<file path="config.mk">
export PLATFORM = asap7
export DESIGN_NAME = mac_align_acc
export DESIGN_NICKNAME = d
export VERILOG_FILES = /design/src/rtl/mac_pkg.sv /design/src/rtl/mac_align.sv /design/src/rtl/mac_align_acc.sv
export SDC_FILE = /design/constraint.sdc
export NUM_CORES = 1
export LEC_CHECK = 0
export ABC_AREA = 1
export BUFFER_PORTS_ARGS = -buffer_cell BUFx2_ASAP7_75t_R
export CORE_UTILIZATION = 33
export CORNER = BC
export CTS_CLUSTER_DIAMETER = 20
export DETAILED_ROUTE_END_ITERATION = 8
export SYNTH_ARGS = -nofsm -noshare
export SYNTH_HDL_FRONTEND = slang
export SYNTH_HIERARCHICAL = 1
export SYNTH_MINIMUM_KEEP_SIZE = 0
export SYNTH_SLANG_ARGS = --single-unit
</file>
<file path="constraint.sdc">
# times in ps, capacitances in fF
create_clock -name clk -period 520 [get_ports clk]
set_input_delay 130 -clock clk [delete_from_list [all_inputs] [get_ports clk]]
set_output_delay 130 -clock clk [all_outputs]
set_load 2 [all_outputs]
</file>
<file path="src/rtl/mac_pkg.sv">
// mac_pkg
// Shared definitions for the align-and-accumulate stage of the quantized MAC:
//   - state_t   : FSM states (IDLE, ACC, DRAIN, DONE)
//   - EXP_W     : width of the product exponent / left-shift amount
//   - sat_max / sat_min : saturation limits of an ACC_W-bit signed accumulator,
//                         returned in the low ACC_W bits of a 64-bit value
package mac_pkg;

    localparam int EXP_W = 4;

    typedef enum logic [1:0] {
        IDLE  = 2'd0,
        ACC   = 2'd1,
        DRAIN = 2'd2,
        DONE  = 2'd3
    } state_t;

    // Largest positive value: 2^(acc_w-1) - 1
    function automatic logic [63:0] sat_max(input int acc_w);
        return (64'd1 << (acc_w - 1)) - 64'd1;
    endfunction

    // Most negative value: -2^(acc_w-1). Only the low acc_w bits are meaningful.
    function automatic logic [63:0] sat_min(input int acc_w);
        return ~sat_max(acc_w);
    endfunction

endpackage

</file>
<file path="src/rtl/mac_align.sv">
// mac_align
// Registered align stage: sign-extends the product mantissa to ACC_W bits and
// shifts it left by the product exponent. The valid bit travels alongside the
// term so the accumulator knows which cycles carry a product.
// The shift is exact as long as MANT_W + 15 <= ACC_W.
//
// Ports:
//   clk, rst_n  : clock, asynchronous active-low reset
//   valid_i     : a product is being accepted this cycle
//   exp_i       : unsigned left-shift amount (0..15)
//   mant_i      : signed product mantissa
//   valid_o     : registered valid for term_o
//   term_o      : registered aligned two's-complement term
module mac_align
    import mac_pkg::*;
#(
    parameter int MANT_W = 8,
    parameter int ACC_W  = 32
) (
    input  logic              clk,
    input  logic              rst_n,
    input  logic              valid_i,
    input  logic [EXP_W-1:0]  exp_i,
    input  logic [MANT_W-1:0] mant_i,
    output logic              valid_o,
    output logic [ACC_W-1:0]  term_o
);

    logic [ACC_W-1:0] mant_ext;
    logic [ACC_W-1:0] term_d;
    logic [ACC_W-1:0] term_q;
    logic             valid_q;

    assign mant_ext = {{(ACC_W-MANT_W){mant_i[MANT_W-1]}}, mant_i};
    assign term_d   = mant_ext << exp_i;

    always_ff @(posedge clk or negedge rst_n) begin
        if (!rst_n) begin
            valid_q <= 1'b0;
            term_q  <= '0;
        end else begin
            valid_q <= valid_i;
            // Only capture on a real product so the term register stays quiet
            // during bubbles.
            if (valid_i) begin
                term_q <= term_d;
            end
        end
    end

    assign valid_o = valid_q;
    assign term_o  = term_q;

endmodule

</file>
<file path="src/rtl/mac_align_acc.sv">
// mac_align_acc
// Align-and-accumulate stage of the quantized MAC. Accepts len products
// (mantissa, exponent), aligns each into a wide term (mac_align), and sums the
// terms with saturation. The sum is offered on a valid/ready output.
//
// Handshake: a product transfers on a rising edge where in_valid && in_ready;
// the sum transfers on a rising edge where out_valid && out_ready. in_ready and
// out_valid depend only on registered state, never on the same-cycle inputs.
//
// Ports:
//   clk, rst_n            : clock, asynchronous active-low reset
//   start, len            : begin a job of len products (honoured only in IDLE)
//   in_valid/in_ready     : product handshake
//   in_exp, in_mant       : product exponent (shift amount) and signed mantissa
//   out_valid/out_ready   : sum handshake
//   out_sum, out_ovf      : registered sum and sticky saturation flag
//   busy                  : FSM not in IDLE
//   dbg_state             : current FSM state encoding, for observation
module mac_align_acc
    import mac_pkg::*;
#(
    parameter int MANT_W = 8,
    parameter int ACC_W  = 32,
    parameter int LEN_W  = 8
) (
    input  logic              clk,
    input  logic              rst_n,
    input  logic              start,
    input  logic [LEN_W-1:0]  len,
    input  logic              in_valid,
    output logic              in_ready,
    input  logic [EXP_W-1:0]  in_exp,
    input  logic [MANT_W-1:0] in_mant,
    output logic              out_valid,
    input  logic              out_ready,
    output logic [ACC_W-1:0]  out_sum,
    output logic              out_ovf,
    output logic              busy,
    output logic [1:0]        dbg_state
);

    localparam logic [63:0]      MAX64   = sat_max(ACC_W);
    localparam logic [63:0]      MIN64   = sat_min(ACC_W);
    localparam logic [ACC_W-1:0] ACC_MAX = MAX64[ACC_W-1:0];
    localparam logic [ACC_W-1:0] ACC_MIN = MIN64[ACC_W-1:0];

    state_t            state_q, state_d;
    logic [LEN_W-1:0]  cnt_q, cnt_d;
    logic [ACC_W-1:0]  acc_q, acc_d;
    logic              ovf_q, ovf_d;

    logic              accept;
    logic              term_valid;
    logic [ACC_W-1:0]  term;
    logic [ACC_W:0]    sum_wide;
    logic              sum_ovf;
    logic [ACC_W-1:0]  sum_sat;

    assign accept = in_valid && (state_q == ACC);

    mac_align #(
        .MANT_W (MANT_W),
        .ACC_W  (ACC_W)
    ) u_align (
        .clk     (clk),
        .rst_n   (rst_n),
        .valid_i (accept),
        .exp_i   (in_exp),
        .mant_i  (in_mant),
        .valid_o (term_valid),
        .term_o  (term)
    );

    // One extra bit of headroom: the two top bits disagree exactly when the
    // ACC_W-bit signed result has overflowed, and the top bit gives the
    // direction (0 = positive overflow, 1 = negative overflow).
    assign sum_wide = {acc_q[ACC_W-1], acc_q} + {term[ACC_W-1], term};
    assign sum_ovf  = sum_wide[ACC_W] ^ sum_wide[ACC_W-1];
    assign sum_sat  = !sum_ovf         ? sum_wide[ACC_W-1:0] :
                      sum_wide[ACC_W]  ? ACC_MIN : ACC_MAX;

    always_comb begin
        state_d = state_q;
        cnt_d   = cnt_q;
        acc_d   = acc_q;
        ovf_d   = ovf_q;

        // A term arrives one edge after its accept; the last one lands during
        // DRAIN, which is why DRAIN exists.
        if (term_valid) begin
            acc_d = sum_sat;
            ovf_d = ovf_q | sum_ovf;
        end

        unique case (state_q)
            IDLE: begin
                if (start) begin
                    acc_d = '0;
                    ovf_d = 1'b0;
                    cnt_d = len;
                    state_d = (len == '0) ? DONE : ACC;
                end
            end
            ACC: begin
                if (accept) begin
                    cnt_d = cnt_q - LEN_W'(1);
                    if (cnt_q == LEN_W'(1)) begin
                        state_d = DRAIN;
                    end
                end
            end
            DRAIN: begin
                state_d = DONE;
            end
            DONE: begin
                if (out_ready) begin
                    state_d = IDLE;
                end
            end
            default: begin
                state_d = IDLE;
            end
        endcase
    end

    always_ff @(posedge clk or negedge rst_n) begin
        if (!rst_n) begin
            state_q <= IDLE;
            cnt_q   <= '0;
            acc_q   <= '0;
            ovf_q   <= 1'b0;
        end else begin
            state_q <= state_d;
            cnt_q   <= cnt_d;
            acc_q   <= acc_d;
            ovf_q   <= ovf_d;
        end
    end

    assign in_ready  = (state_q == ACC);
    assign out_valid = (state_q == DONE);
    assign busy      = (state_q != IDLE);
    assign out_sum   = acc_q;
    assign out_ovf   = ovf_q;
    assign dbg_state = state_q;

endmodule
</file>
==> results.yml, run 1 <==
route:
  routed_wl_um: 2142
  ant_nets: 0
  per_cell_via_count_in_the_routed_design: 6.541
  routed-via-count: 7234
  final_routed_drc_violation_total: 0
  wl_per_cell_um: 1.937
  pre_repair_dr_iteration_count: 3
  drt_iter0_drc: 88
  drt-m2-wl_um: 904
  dr_wl_m3_um: 1070
  m4_layer_wire_length_in_the_routed_design_um: 123
power_and_ir_drop:
  p_leak_nw: 57.74
  vdd_drop_max_v: 0.007804
  finalPower_mw: 2.552
  p_per_area_mw_per_mm2: 23110
critical_path:
  worst-r2r-setup-slack_ps: 83
  timing.rr.start: "u_align/term_o[30]"
  path_class: "flip-flop to flip-flop"
  worstSetupEndpointType: "flip-flop"
  cpMostUsedCell: "INVx1"
  cp_top_family: "compound AO/OA/AOI/OAI gates"
  crit-reg2reg-capture: "out_sum[4]"
  critical_path.slowest_cell: "OA21x2"
  critical_path_cell_by_cell: "INVx1 -> BUFx3 -> XOR2x2 -> INVx1 -> NAND2x1 -> INVx1 -> AO21x1 -> INVx1 -> NAND2x1 -> AO21x1 -> FAx1 -> OA21x2 -> INVx1 -> AO21x1 -> OA211x2"
  ff2ff_path_depth: 15
  critPathRequiredTime_ps: 555
  setup.worst_path.start_class: "flip-flop"
  arrival_ps: 472
  critical_path_buf_inv_count: 6
  worst_path_largest_cell_delay_ps: 57
  critPathMaxFanout: 23
die:
  die_x_um: 19.42
  die_height_um: 19.42
  core-area_sq_um: 300.5
  floorplan.die_area_sq_um: 377.1
  fp-row-count: 64
  num_io_pins: 63
  floorplan.initialDensity: 0.3333
sta:
  fin_hold_ws_ps: 38.28
  worst_slew_margin_rel: 0.5467
  finalWorstPathRequiredPeriod_ps: 436.6
  finalHoldViolations: 0
  worst_pin_slew_ps: 145.1
  grt_setup_unrepaired: "no"
  setup-tns-final_ps: 0
  layout_worst_path_cycle_share: 0.8396
  finalClockSkew_ps: 4.112
  max_freq_mhz: 2291
  final_count_of_negative_setup_slack_endpoints: 0
  drv_slew: 0
synthesis:
  synth_area_sq_um: 100.1
  syn_avg_cell_area_sq_um: 0.1166
  yosys_reg_bits: 67
  synth-async-reset-ratio: 1.000
  synth_seq_area_share: 0.2536
  synthCells: 859
  yosys.cell_types.count: 44
  postSynth.topFlopCell: "DFFASRHQNx1"
  total_number_of_yosys_warnings: 33
clocking:
  post_cts.resized_instances: 0
  insertion_delay_ps: 49
  cts_max_path_buffers: 2
  clk_transition_reported_paths_ps: 19
  cts_htree_levels: 3
  cts_sinks: 67
  cts.hold.buffers_added: 0
  cts_setup_buffers: 0
  number_of_cts_inserted_buffers: 9
  clock_tree.root_cell: "BUFx4"
  tritoncts: "built"
placed_design:
  dp.final_hpwl_um: 1757
  gp_routability_congestion: 0.5765
  dpl.cell_count: 1090
  io_buffer_count: 62
layout:
  num_antenna_cells: 0
  num-fill-cells: 1582
  nNetsFinal: 1000
  instances_no_fill: 1106
  drive_gt1_frac: 0.2321
  area.growth.synth_to_final_pct: 10.25
hold_path:
  hold_path_end: "u_align/term_o[5]"
  min_delay_path_depth: 1
  hp-start: "u_align/term_o[5]"
  hp-class: "flip-flop to flip-flop"
global_route:
  track_usage: 0.07090
  grt_pass1_vias: 6784
  first_pass_grt_wire_length_um: 3451
  grt_start_max_net_pins: 37
  grt.overflow.total: 0
flow_run:
  timing.max_cap.violations: 0
outcome:
  outcome: "completed"
-- cell type report --
class / instances / area [sq um] / area share
multi-input cells: 589 / 63.95 / 0.5792
flip-flops and latches: 67 / 25.40 / 0.2301
inverters: 172 / 7.829 / 0.07092
repair buffers: 67 / 4.957 / 0.04490
well taps: 128 / 3.732 / 0.03381
tie cells: 67 / 2.931 / 0.02655
clock buffers: 11 / 1.166 / 0.01057
clock inverters: 5 / 0.4374 / 0.003962
-- placed cells by master, fill, tap and decap left out, types with 5 or more instances in the layout --
| cell type | instances |
|---|---|
| BUFx3 | 5 |
| XNOR2x2 | 19 |
| OA21x2 | 13 |
| AND2x4 | 5 |
| TIEHIx1 | 67 |
| NAND2x1 | 80 |
| AOI21x1 | 110 |
| AND3x1 | 13 |
| OA211x2 | 10 |
| OAI21x1 | 86 |
| AO21x1 | 55 |
| INVx1 | 155 |
| DFFASRHQNx1 | 67 |
| INVx2 | 14 |
| BUFx2 | 63 |
| NAND3x1 | 6 |
| XOR2x2 | 28 |
| BUFx4 | 9 |
| AND2x2 | 37 |
| NOR2x1 | 85 |
-- worst max path at each step --
stage                       startpoint          end  slack, ps  cells past startpoint
floorplan           u_align/term_o[30]  out_sum[24]        128                     17
global placement    u_align/term_o[30]   out_sum[7]         99                     15
detailed placement  u_align/term_o[30]   out_sum[4]         90                     15
CTS                 u_align/term_o[30]   out_sum[4]         85                     15
global route        u_align/term_o[30]   out_sum[4]         66                     15
finish              u_align/term_o[30]   out_sum[4]         83                     15
-- synthesized netlist by cell type, types with 3 or more instances --
| library cell | count | share of area |
|---|---|---|
| INVx2 | 14 | 0.0082 |
| XNOR2x2 | 19 | 0.030 |
| OA21x2 | 13 | 0.013 |
| NAND2x1 | 80 | 0.070 |
| XOR2x2 | 28 | 0.045 |
| MAJx2 | 4 | 0.0052 |
| AND3x1 | 13 | 0.011 |
| OR2x2 | 3 | 0.0026 |
| AND4x1 | 3 | 0.0031 |
| AOI211x1 | 3 | 0.0052 |
| AOI21x1 | 110 | 0.13 |
| DFFASRHQNx1 | 67 | 0.25 |
| OAI21x1 | 86 | 0.10 |
| AND2x2 | 37 | 0.032 |
| AO22x1 | 4 | 0.0052 |
| BUFx6f | 3 | 0.0044 |
| AO21x1 | 55 | 0.048 |
| INVx1 | 155 | 0.068 |
| NOR2x2 | 3 | 0.0044 |
| NAND3x1 | 6 | 0.0096 |
| NOR3x1 | 4 | 0.0064 |
| BUFx2 | 19 | 0.014 |
| NOR2x1 | 85 | 0.074 |
| AOI22x1 | 4 | 0.0058 |
| AND2x4 | 5 | 0.0073 |
| OA211x2 | 10 | 0.012 |
-- stage by stage --
step                        util  instance area, sq um  setup WS, ps
after floorplan                -                 103.0         128.4
after global placement    0.3621                 108.8         98.51
after detailed placement  0.3621                 108.8         90.25
after CTS                 0.3674                 110.4         84.72
after global routing      0.3674                 110.4         65.69
final                     0.3674                 110.4         83.42
-- power breakdown --
part           switching (mW)  internal, mW
Sequential             0.0922         0.328
Clock                  0.0803        0.0586
Combinational            1.20         0.791
-- layer usage --
metal | part of all wire | global-route usage | vias up
M7 | 0 | 0 | -
M5 | 0.020 | 0.01370 | 0
M4 | 0.057 | 0.01445 | 48
M2 | 0.42 | 0.1686 | 4031
M6 | 0 | 0 | 0
M1 | - | - | 2889
M3 | 0.50 | 0.1460 | 266
-- state kept, by name, indices dropped and copies added (netlist names) --
name / flops
out_sum: 32
u_align/term_o: 23
cnt_q: 8
dbg_state: 2
out_ovf: 1
u_align/valid_o: 1
-- logic make-up after synthesis --
kind of cell             Yosys count  synth area share
AO/OA/AOI/OAI                    291            0.3251
AND/OR/NAND/NOR                  244            0.2271
buffers and inverters            201            0.1069
flip-flops                        67            0.2536
XOR/XNOR                          48           0.07702
adder cells (fa/ha/maj)            6          0.009319
other                              2         0.0008736
Note: power is estimated with default switching activity, not from simulation.
==> inputs of run 2 (changes only) <==
--- a/config.mk
+++ b/config.mk
@@ -5,7 +5,7 @@
 export SDC_FILE = /design/constraint.sdc
 export NUM_CORES = 1
 export LEC_CHECK = 0
-export ABC_AREA = 1
+export ABC_AREA = 0
 export BUFFER_PORTS_ARGS = -buffer_cell BUFx2_ASAP7_75t_R
 export CORE_UTILIZATION = 33
 export CORNER = BC
==> constraint.sdc (replaced) <==
# times in ps, capacitances in fF
create_clock -name clk -period 450 [get_ports clk]
set_input_delay 112.5 -clock clk [delete_from_list [all_inputs] [get_ports clk]]
set_output_delay 112.5 -clock clk [all_outputs]
set_load 2 [all_outputs]
==> run 2 against run 1 <==
Against the previous run: via count fell by 1.1%; combinational power rose by 10%; largest cell class unchanged; clock power rose by 28%; first-iteration DRC count rose by 130%; highest routed layer unchanged; total power rose by 13%; largest power group unchanged; count of clock-buffer cells in the layout rose by 1.
==> results.yml, run 2 <==
outcome:
  outcome: "completed"
power_and_ir_drop:
  p_leak_nw: 58.28
  vdd_drop_max_v: 0.005286
  internal-power_mw: 1.566
  combPwrFrac: 0.762
  clock_power_share: 0.062
  power.sequential.fraction: 0.176
  power_switching_share: 0.4559
  net-switching-power_mw: 1.312
  p_per_area_mw_per_mm2: 27490
clocking:
  post_cts.resized_instances: 0
  cts_setup_buffers: 0
  cts.hold.buffers_added: 0
  number_of_cts_inserted_buffers: 9
  cts_htree_levels: 3
  clk_transition_reported_paths_ps: 17
  clock_tree.root_cell: "BUFx4"
  cts_max_path_buffers: 2
  tritoncts: "built"
  insertion_delay_ps: 49
  cts_sinks: 67
sta:
  worst_slew_margin_rel: 0.5049
  max_freq_mhz: 2296
  layout_worst_path_cycle_share: 0.9680
  drv_slew: 0
  worst_pin_slew_ps: 158.4
  finalWorstPathRequiredPeriod_ps: 435.6
  fin_hold_ws_ps: 38.68
  grt_setup_unrepaired: "no"
  post-route-worst-setup-slack_ps: 14.40
  finalHoldViolations: 0
  setup-tns-final_ps: 0
  final_count_of_negative_setup_slack_endpoints: 0
  finalClockSkew_ps: 3.461
global_route:
  grt_pass1_vias: 6373
  grt.overflow.total: 0
  grt_start_max_net_pins: 41
  track_usage: 0.07155
  first_pass_grt_wire_length_um: 3322
synthesis:
  synth-async-reset-ratio: 1.000
  synth-compound-area-share: 0.3194
  synth-simple-area-share: 0.1775
  yosys.cell_types.count: 59
  post_synth_xor_area_fraction: 0.09997
  synthMostInstantiatedCell: "INVx1"
  ys_top_cells_by_area: "DFFASRHQNx1 (27%), XNOR2x2 (6.8%), AO21x1 (5.9%)"
  synth_comb_area_leader: "compound AO/OA/AOI/OAI gates"
  syn_avg_cell_area_sq_um: 0.1268
  synth_top_area_share: 0.2696
  total_number_of_yosys_warnings: 33
  postSynth.topFlopCell: "DFFASRHQNx1"
  synth_area_sq_um: 94.22
  yosys_reg_bits: 67
  synth_seq_area_share: 0.2696
  synthCells: 743
  ys_top_cells_by_count: "INVx1 (110), DFFASRHQNx1 (67), AO21x1 (64), NAND2x1 (55), OA21x2 (43)"
  synth_adder_area_share: 0.03637
  synth_area_leader_cell: "DFFASRHQNx1"
critical_path:
  critPathMaxFanout: 17
  arrival_ps: 470
  critical_path_cell_by_cell: "INVx2 -> XNOR2x2 -> NAND2x1 -> OA33x2 -> OA31x2 -> AO211x2 -> AND3x2 -> OA21x2 -> OAI21x1 -> AO21x1 -> FAx1 -> XOR2x2 -> INVx1 -> OR3x1 -> AOI221x1 -> AO21x1 -> AO21x1"
  cpMostUsedCell: "AO21x1"
  critical_path_buf_inv_count: 2
  critPathRequiredTime_ps: 485
  critical_path.slowest_cell: "DFFASRHQNx1"
  path_class: "flip-flop to flip-flop"
  cp_top_family: "compound AO/OA/AOI/OAI gates"
  setup.worst_path.start_class: "flip-flop"
  worst_path_largest_cell_delay_ps: 49
  worstSetupEndpointType: "flip-flop"
hold_path:
  hp-class: "flip-flop to flip-flop"
flow_run:
  timing.max_cap.violations: 0
route:
  per_cell_via_count_in_the_routed_design: 7.255
  drt_iter0_drc: 205
  routed_wl_um: 2131
  m4_layer_wire_length_in_the_routed_design_um: 136
  dr_wl_m3_um: 1057
  routed-via-count: 7153
  ant_nets: 0
  drt-m2-wl_um: 896
  wl_per_cell_um: 2.161
  pre_repair_dr_iteration_count: 4
  final_routed_drc_violation_total: 0
die:
  floorplan.initialDensity: 0.3341
  num_io_pins: 63
  die_x_um: 18.90
  floorplan.die_area_sq_um: 357.1
  die_height_um: 18.90
  fp-row-count: 62
  core-area_sq_um: 282.0
placed_design:
  dp.final_hpwl_um: 1676
  worst_slack_at_placement_ps: 17.17
  io_buffer_count: 62
  gp_routability_congestion: 0.5479
layout:
  mostFrequentLayoutCells: "INVx1 (108), DFFASRHQNx1 (67), TIEHIx1 (67), AO21x1 (64), BUFx2 (63)"
  drive_gt1_frac: 0.3921
  largest_register_ff_count: 32
  nNetsFinal: 884
  final_common_cell: "INVx1"
  area.growth.synth_to_final_pct: 11.11
  num-fill-cells: 1380
  num_antenna_cells: 0
[run 2: area by class of cell]
class / instances / area [sq um] / share of cell area
multi-input cells: 517 / 59.66 / 0.5699
flip-flops and latches: 67 / 25.40 / 0.2426
repair buffers: 77 / 5.832 / 0.05571
inverters: 118 / 5.409 / 0.05167
well taps: 124 / 3.616 / 0.03454
tie cells: 67 / 2.931 / 0.02799
clock buffers: 12 / 1.458 / 0.01393
clock inverters: 4 / 0.3791 / 0.003621
[run 2: worst reg2reg max path, stage by stage (launching register included)]
cell and delay [ps]:
DFFASRHQNx1 49, INVx2 16, XNOR2x2 31, NAND2x1 13, OA33x2 20, OA31x2 25
AO211x2 21, AND3x2 27, OA21x2 21, OAI21x1 8, AO21x1 21, FAx1 45
XOR2x2 48, INVx1 20, OR3x1 24, AOI221x1 10, AO21x1 13, AO21x1 11
[run 2: cell families (layout without fill, tap and decap cells)]
| kind of cell | after synthesis | count (layout) |
|---|---|---|
| compound gates | 255 | 255 |
| simple gates | 179 | 179 |
| buf+inv | 157 | 211 |
| xor+xnor | 58 | 58 |
| flops | 67 | 67 |
| fa+ha+maj | 25 | 25 |
| other cells | 2 | 67 |
[run 2: final timing paths]
path	from	endpoint	slack, ps	cells past startpoint
max	u_align/term_o[8]	out_sum[28]	14	17
min	u_align/term_o[0]	u_align/term_o[0]	39	1
max reg2reg	u_align/term_o[8]	out_sum[28]	14	17
min reg2reg	u_align/term_o[0]	u_align/term_o[0]	39	1
max in group asynchronous	rst_n	out_ovf	270	2
min in group asynchronous	rst_n	out_sum[26]	87	1
[run 2: metal layers]
metal | GRT usage | share of wire | vias to the layer above
M6 | 0 | 0 | 0
M5 | 0.01590 | 0.019 | 0
M3 | 0.1435 | 0.50 | 317
M2 | 0.1763 | 0.42 | 4076
M1 | - | - | 2714
M7 | 0 | 0 | -
M4 | 0.01173 | 0.064 | 46
[run 2: power groups by stage]
stage	clock network (mW)	registers (mW)	logic [mW]
4_1_cts	0.181	0.507	2.20
5_1_grt	0.188	0.516	2.28
3_3_place_gp	0	0.512	2.19
3_5_place_dp	0	0.514	2.19
2_1_floorplan	0	0.489	1.97
6_report	0.178	0.507	2.19
[run 2: through the flow]
stage | cell area, sq um | instances | power, mW | util
floorplan | 97.12 | 808 | 2.457 | -
global placement | 102.8 | 970 | 2.698 | 0.3647
detailed placement | 102.8 | 970 | 2.702 | 0.3647
CTS | 104.7 | 986 | 2.884 | 0.3712
global route | 104.7 | 986 | 2.985 | 0.3712
finish | 104.7 | 986 | 2.878 | 0.3712
==> inputs of run 3 (changes only) <==
--- a/config.mk
+++ b/config.mk
@@ -5,7 +5,7 @@
 export SDC_FILE = /design/constraint.sdc
 export NUM_CORES = 1
 export LEC_CHECK = 0
-export ABC_AREA = 0
+export ABC_AREA = 1
 export BUFFER_PORTS_ARGS = -buffer_cell BUFx2_ASAP7_75t_R
 export CORE_UTILIZATION = 33
 export CORNER = BC
==> run 3 against run 2 <==
Against the previous run: critical path depth decreased by 2; first-iteration DRC count down 32%; setup slack better by 28 ps; largest cell class unchanged; hold slack worse by 0.16 ps; non-clock buffer count decreased by 8.
==> results.yml, run 3 (synthesis results as in run 1) <==
route:
  per_cell_via_count_in_the_routed_design: 6.579
  routed_wl_um: 2163
  pre_repair_dr_iteration_count: 4
  ant_nets: 0
  routed-via-count: 7290
  drt_iter0_drc: 139
  final_routed_drc_violation_total: 0
  wl_per_cell_um: 1.952
layout:
  largest_register_ff_count: 32
  area.growth.synth_to_final_pct: 11.24
  num_antenna_cells: 0
  drive_gt1_frac: 0.2337
  nNetsFinal: 1002
  mostFrequentLayoutCells: "INVx1 (155), AOI21x1 (110), OAI21x1 (86), NOR2x1 (85), NAND2x1 (80)"
  num-fill-cells: 1635
  final_common_cell: "INVx1"
hold_path:
  hp-class: "flip-flop to flip-flop"
  hp-start: "u_align/term_o[6]"
  min_delay_path_depth: 1
  hold_path_end: "u_align/term_o[6]"
sta:
  finalWorstPathRequiredPeriod_ps: 407.3
  finalHoldViolations: 0
  setup-tns-final_ps: 0
  finalClockSkew_ps: 4.637
  final_count_of_negative_setup_slack_endpoints: 0
  max_freq_mhz: 2455
  worst_slew_margin_rel: 0.2022
  grt_setup_unrepaired: "no"
  drv_slew: 0
  layout_worst_path_cycle_share: 0.9051
  worst_pin_slew_ps: 255.3
clocking:
  cts_htree_levels: 3
  cts_setup_buffers: 0
  post_cts.resized_instances: 0
  tritoncts: "built"
  cts_sinks: 67
  cts.hold.buffers_added: 0
  clk_transition_reported_paths_ps: 22
  cts_max_path_buffers: 2
  clock_tree.root_cell: "BUFx4"
  insertion_delay_ps: 51
  number_of_cts_inserted_buffers: 9
outcome:
  outcome: "completed"
global_route:
  first_pass_grt_wire_length_um: 3441
  track_usage: 0.07115
  grt.overflow.total: 0
  grt_pass1_vias: 6690
  grt_start_max_net_pins: 68
critical_path:
  ff2ff_path_depth: 15
  crit-reg2reg-capture: "out_sum[4]"
  worst-r2r-setup-slack_ps: 43
  worstSetupEndpointType: "flip-flop"
  path_class: "flip-flop to flip-flop"
  timing.rr.start: "u_align/term_o[30]"
  critPathRequiredTime_ps: 486
  setup.worst_path.start_class: "flip-flop"
  critPathMaxFanout: 18
  arrival_ps: 444
flow_run:
  timing.max_cap.violations: 0
die:
  floorplan.initialDensity: 0.3333
  die_x_um: 19.42
  die_height_um: 19.42
  fp-row-count: 64
  num_io_pins: 63
  floorplan.die_area_sq_um: 377.1
  core-area_sq_um: 300.5
placed_design:
  gp_routability_congestion: 0.5843
  dp.final_hpwl_um: 1758
  io_buffer_count: 62
-- run 3: worst max path at each step --
stage,start,endpoint,slack (ps),depth (start not counted)
after global routing,u_align/term_o[30],out_sum[5],30,15
after floorplan,u_align/term_o[30],out_sum[24],58,17
final,u_align/term_o[30],out_sum[4],43,15
after CTS,u_align/term_o[30],out_sum[4],45,15
after global placement,u_align/term_o[30],out_sum[0],59,15
after detailed placement,u_align/term_o[30],out_sum[0],52,15
-- run 3: area by class of cell --
type,count,area [sq um],area share
clock inverter,6,1.268,0.01139
inverter,172,7.829,0.07029
tap,128,3.732,0.03351
clock buffer,10,1.152,0.01034
timing repair buffer,69,5.132,0.04607
multi-input combinational,589,63.95,0.5741
tie,67,2.931,0.02631
sequential,67,25.40,0.2280
-- run 3: stage by stage --
step | hold WS (ps) | utilization | setup slack (ps) | std cells | cell area (sq um)
global placement | 38.28 | 0.3627 | 59.15 | 1092 | 109.0
detailed placement | 38.78 | 0.3627 | 51.64 | 1092 | 109.0
CTS | 38.84 | 0.3707 | 44.57 | 1108 | 111.4
global route | 39.55 | 0.3707 | 30.45 | 1108 | 111.4
finish | 38.52 | 0.3707 | 42.71 | 1108 | 111.4
floorplan | 36.86 | - | 58.38 | 924 | 103.0
-- run 3: per-layer routing --
metal  GRT usage  wire, um  vias to the layer above
M7             0         0                        -
M6             0         0                        0
M5       0.01595        50                        0
M4       0.01732       154                       44
M3        0.1403      1052                      287
M2        0.1720       907                     4067
M1             -         -                     2892
-- run 3: worst max-delay path, cell delays in order (launching register included) --
cell	delay, ps
DFFASRHQNx1	47
INVx1	13
BUFx3	29
XOR2x2	35
INVx1	15
NAND2x1	18
INVx1	8
AO21x1	17
INVx1	11
NAND2x1	7
AO21x1	19
FAx1	47
OA21x2	39
INVx1	42
AO21x1	19
OA211x2	19
Power of run 3 is left out: the tool's default activity adds up to more than one toggle a clock period on the data nets, which glitch-free logic cannot reach.
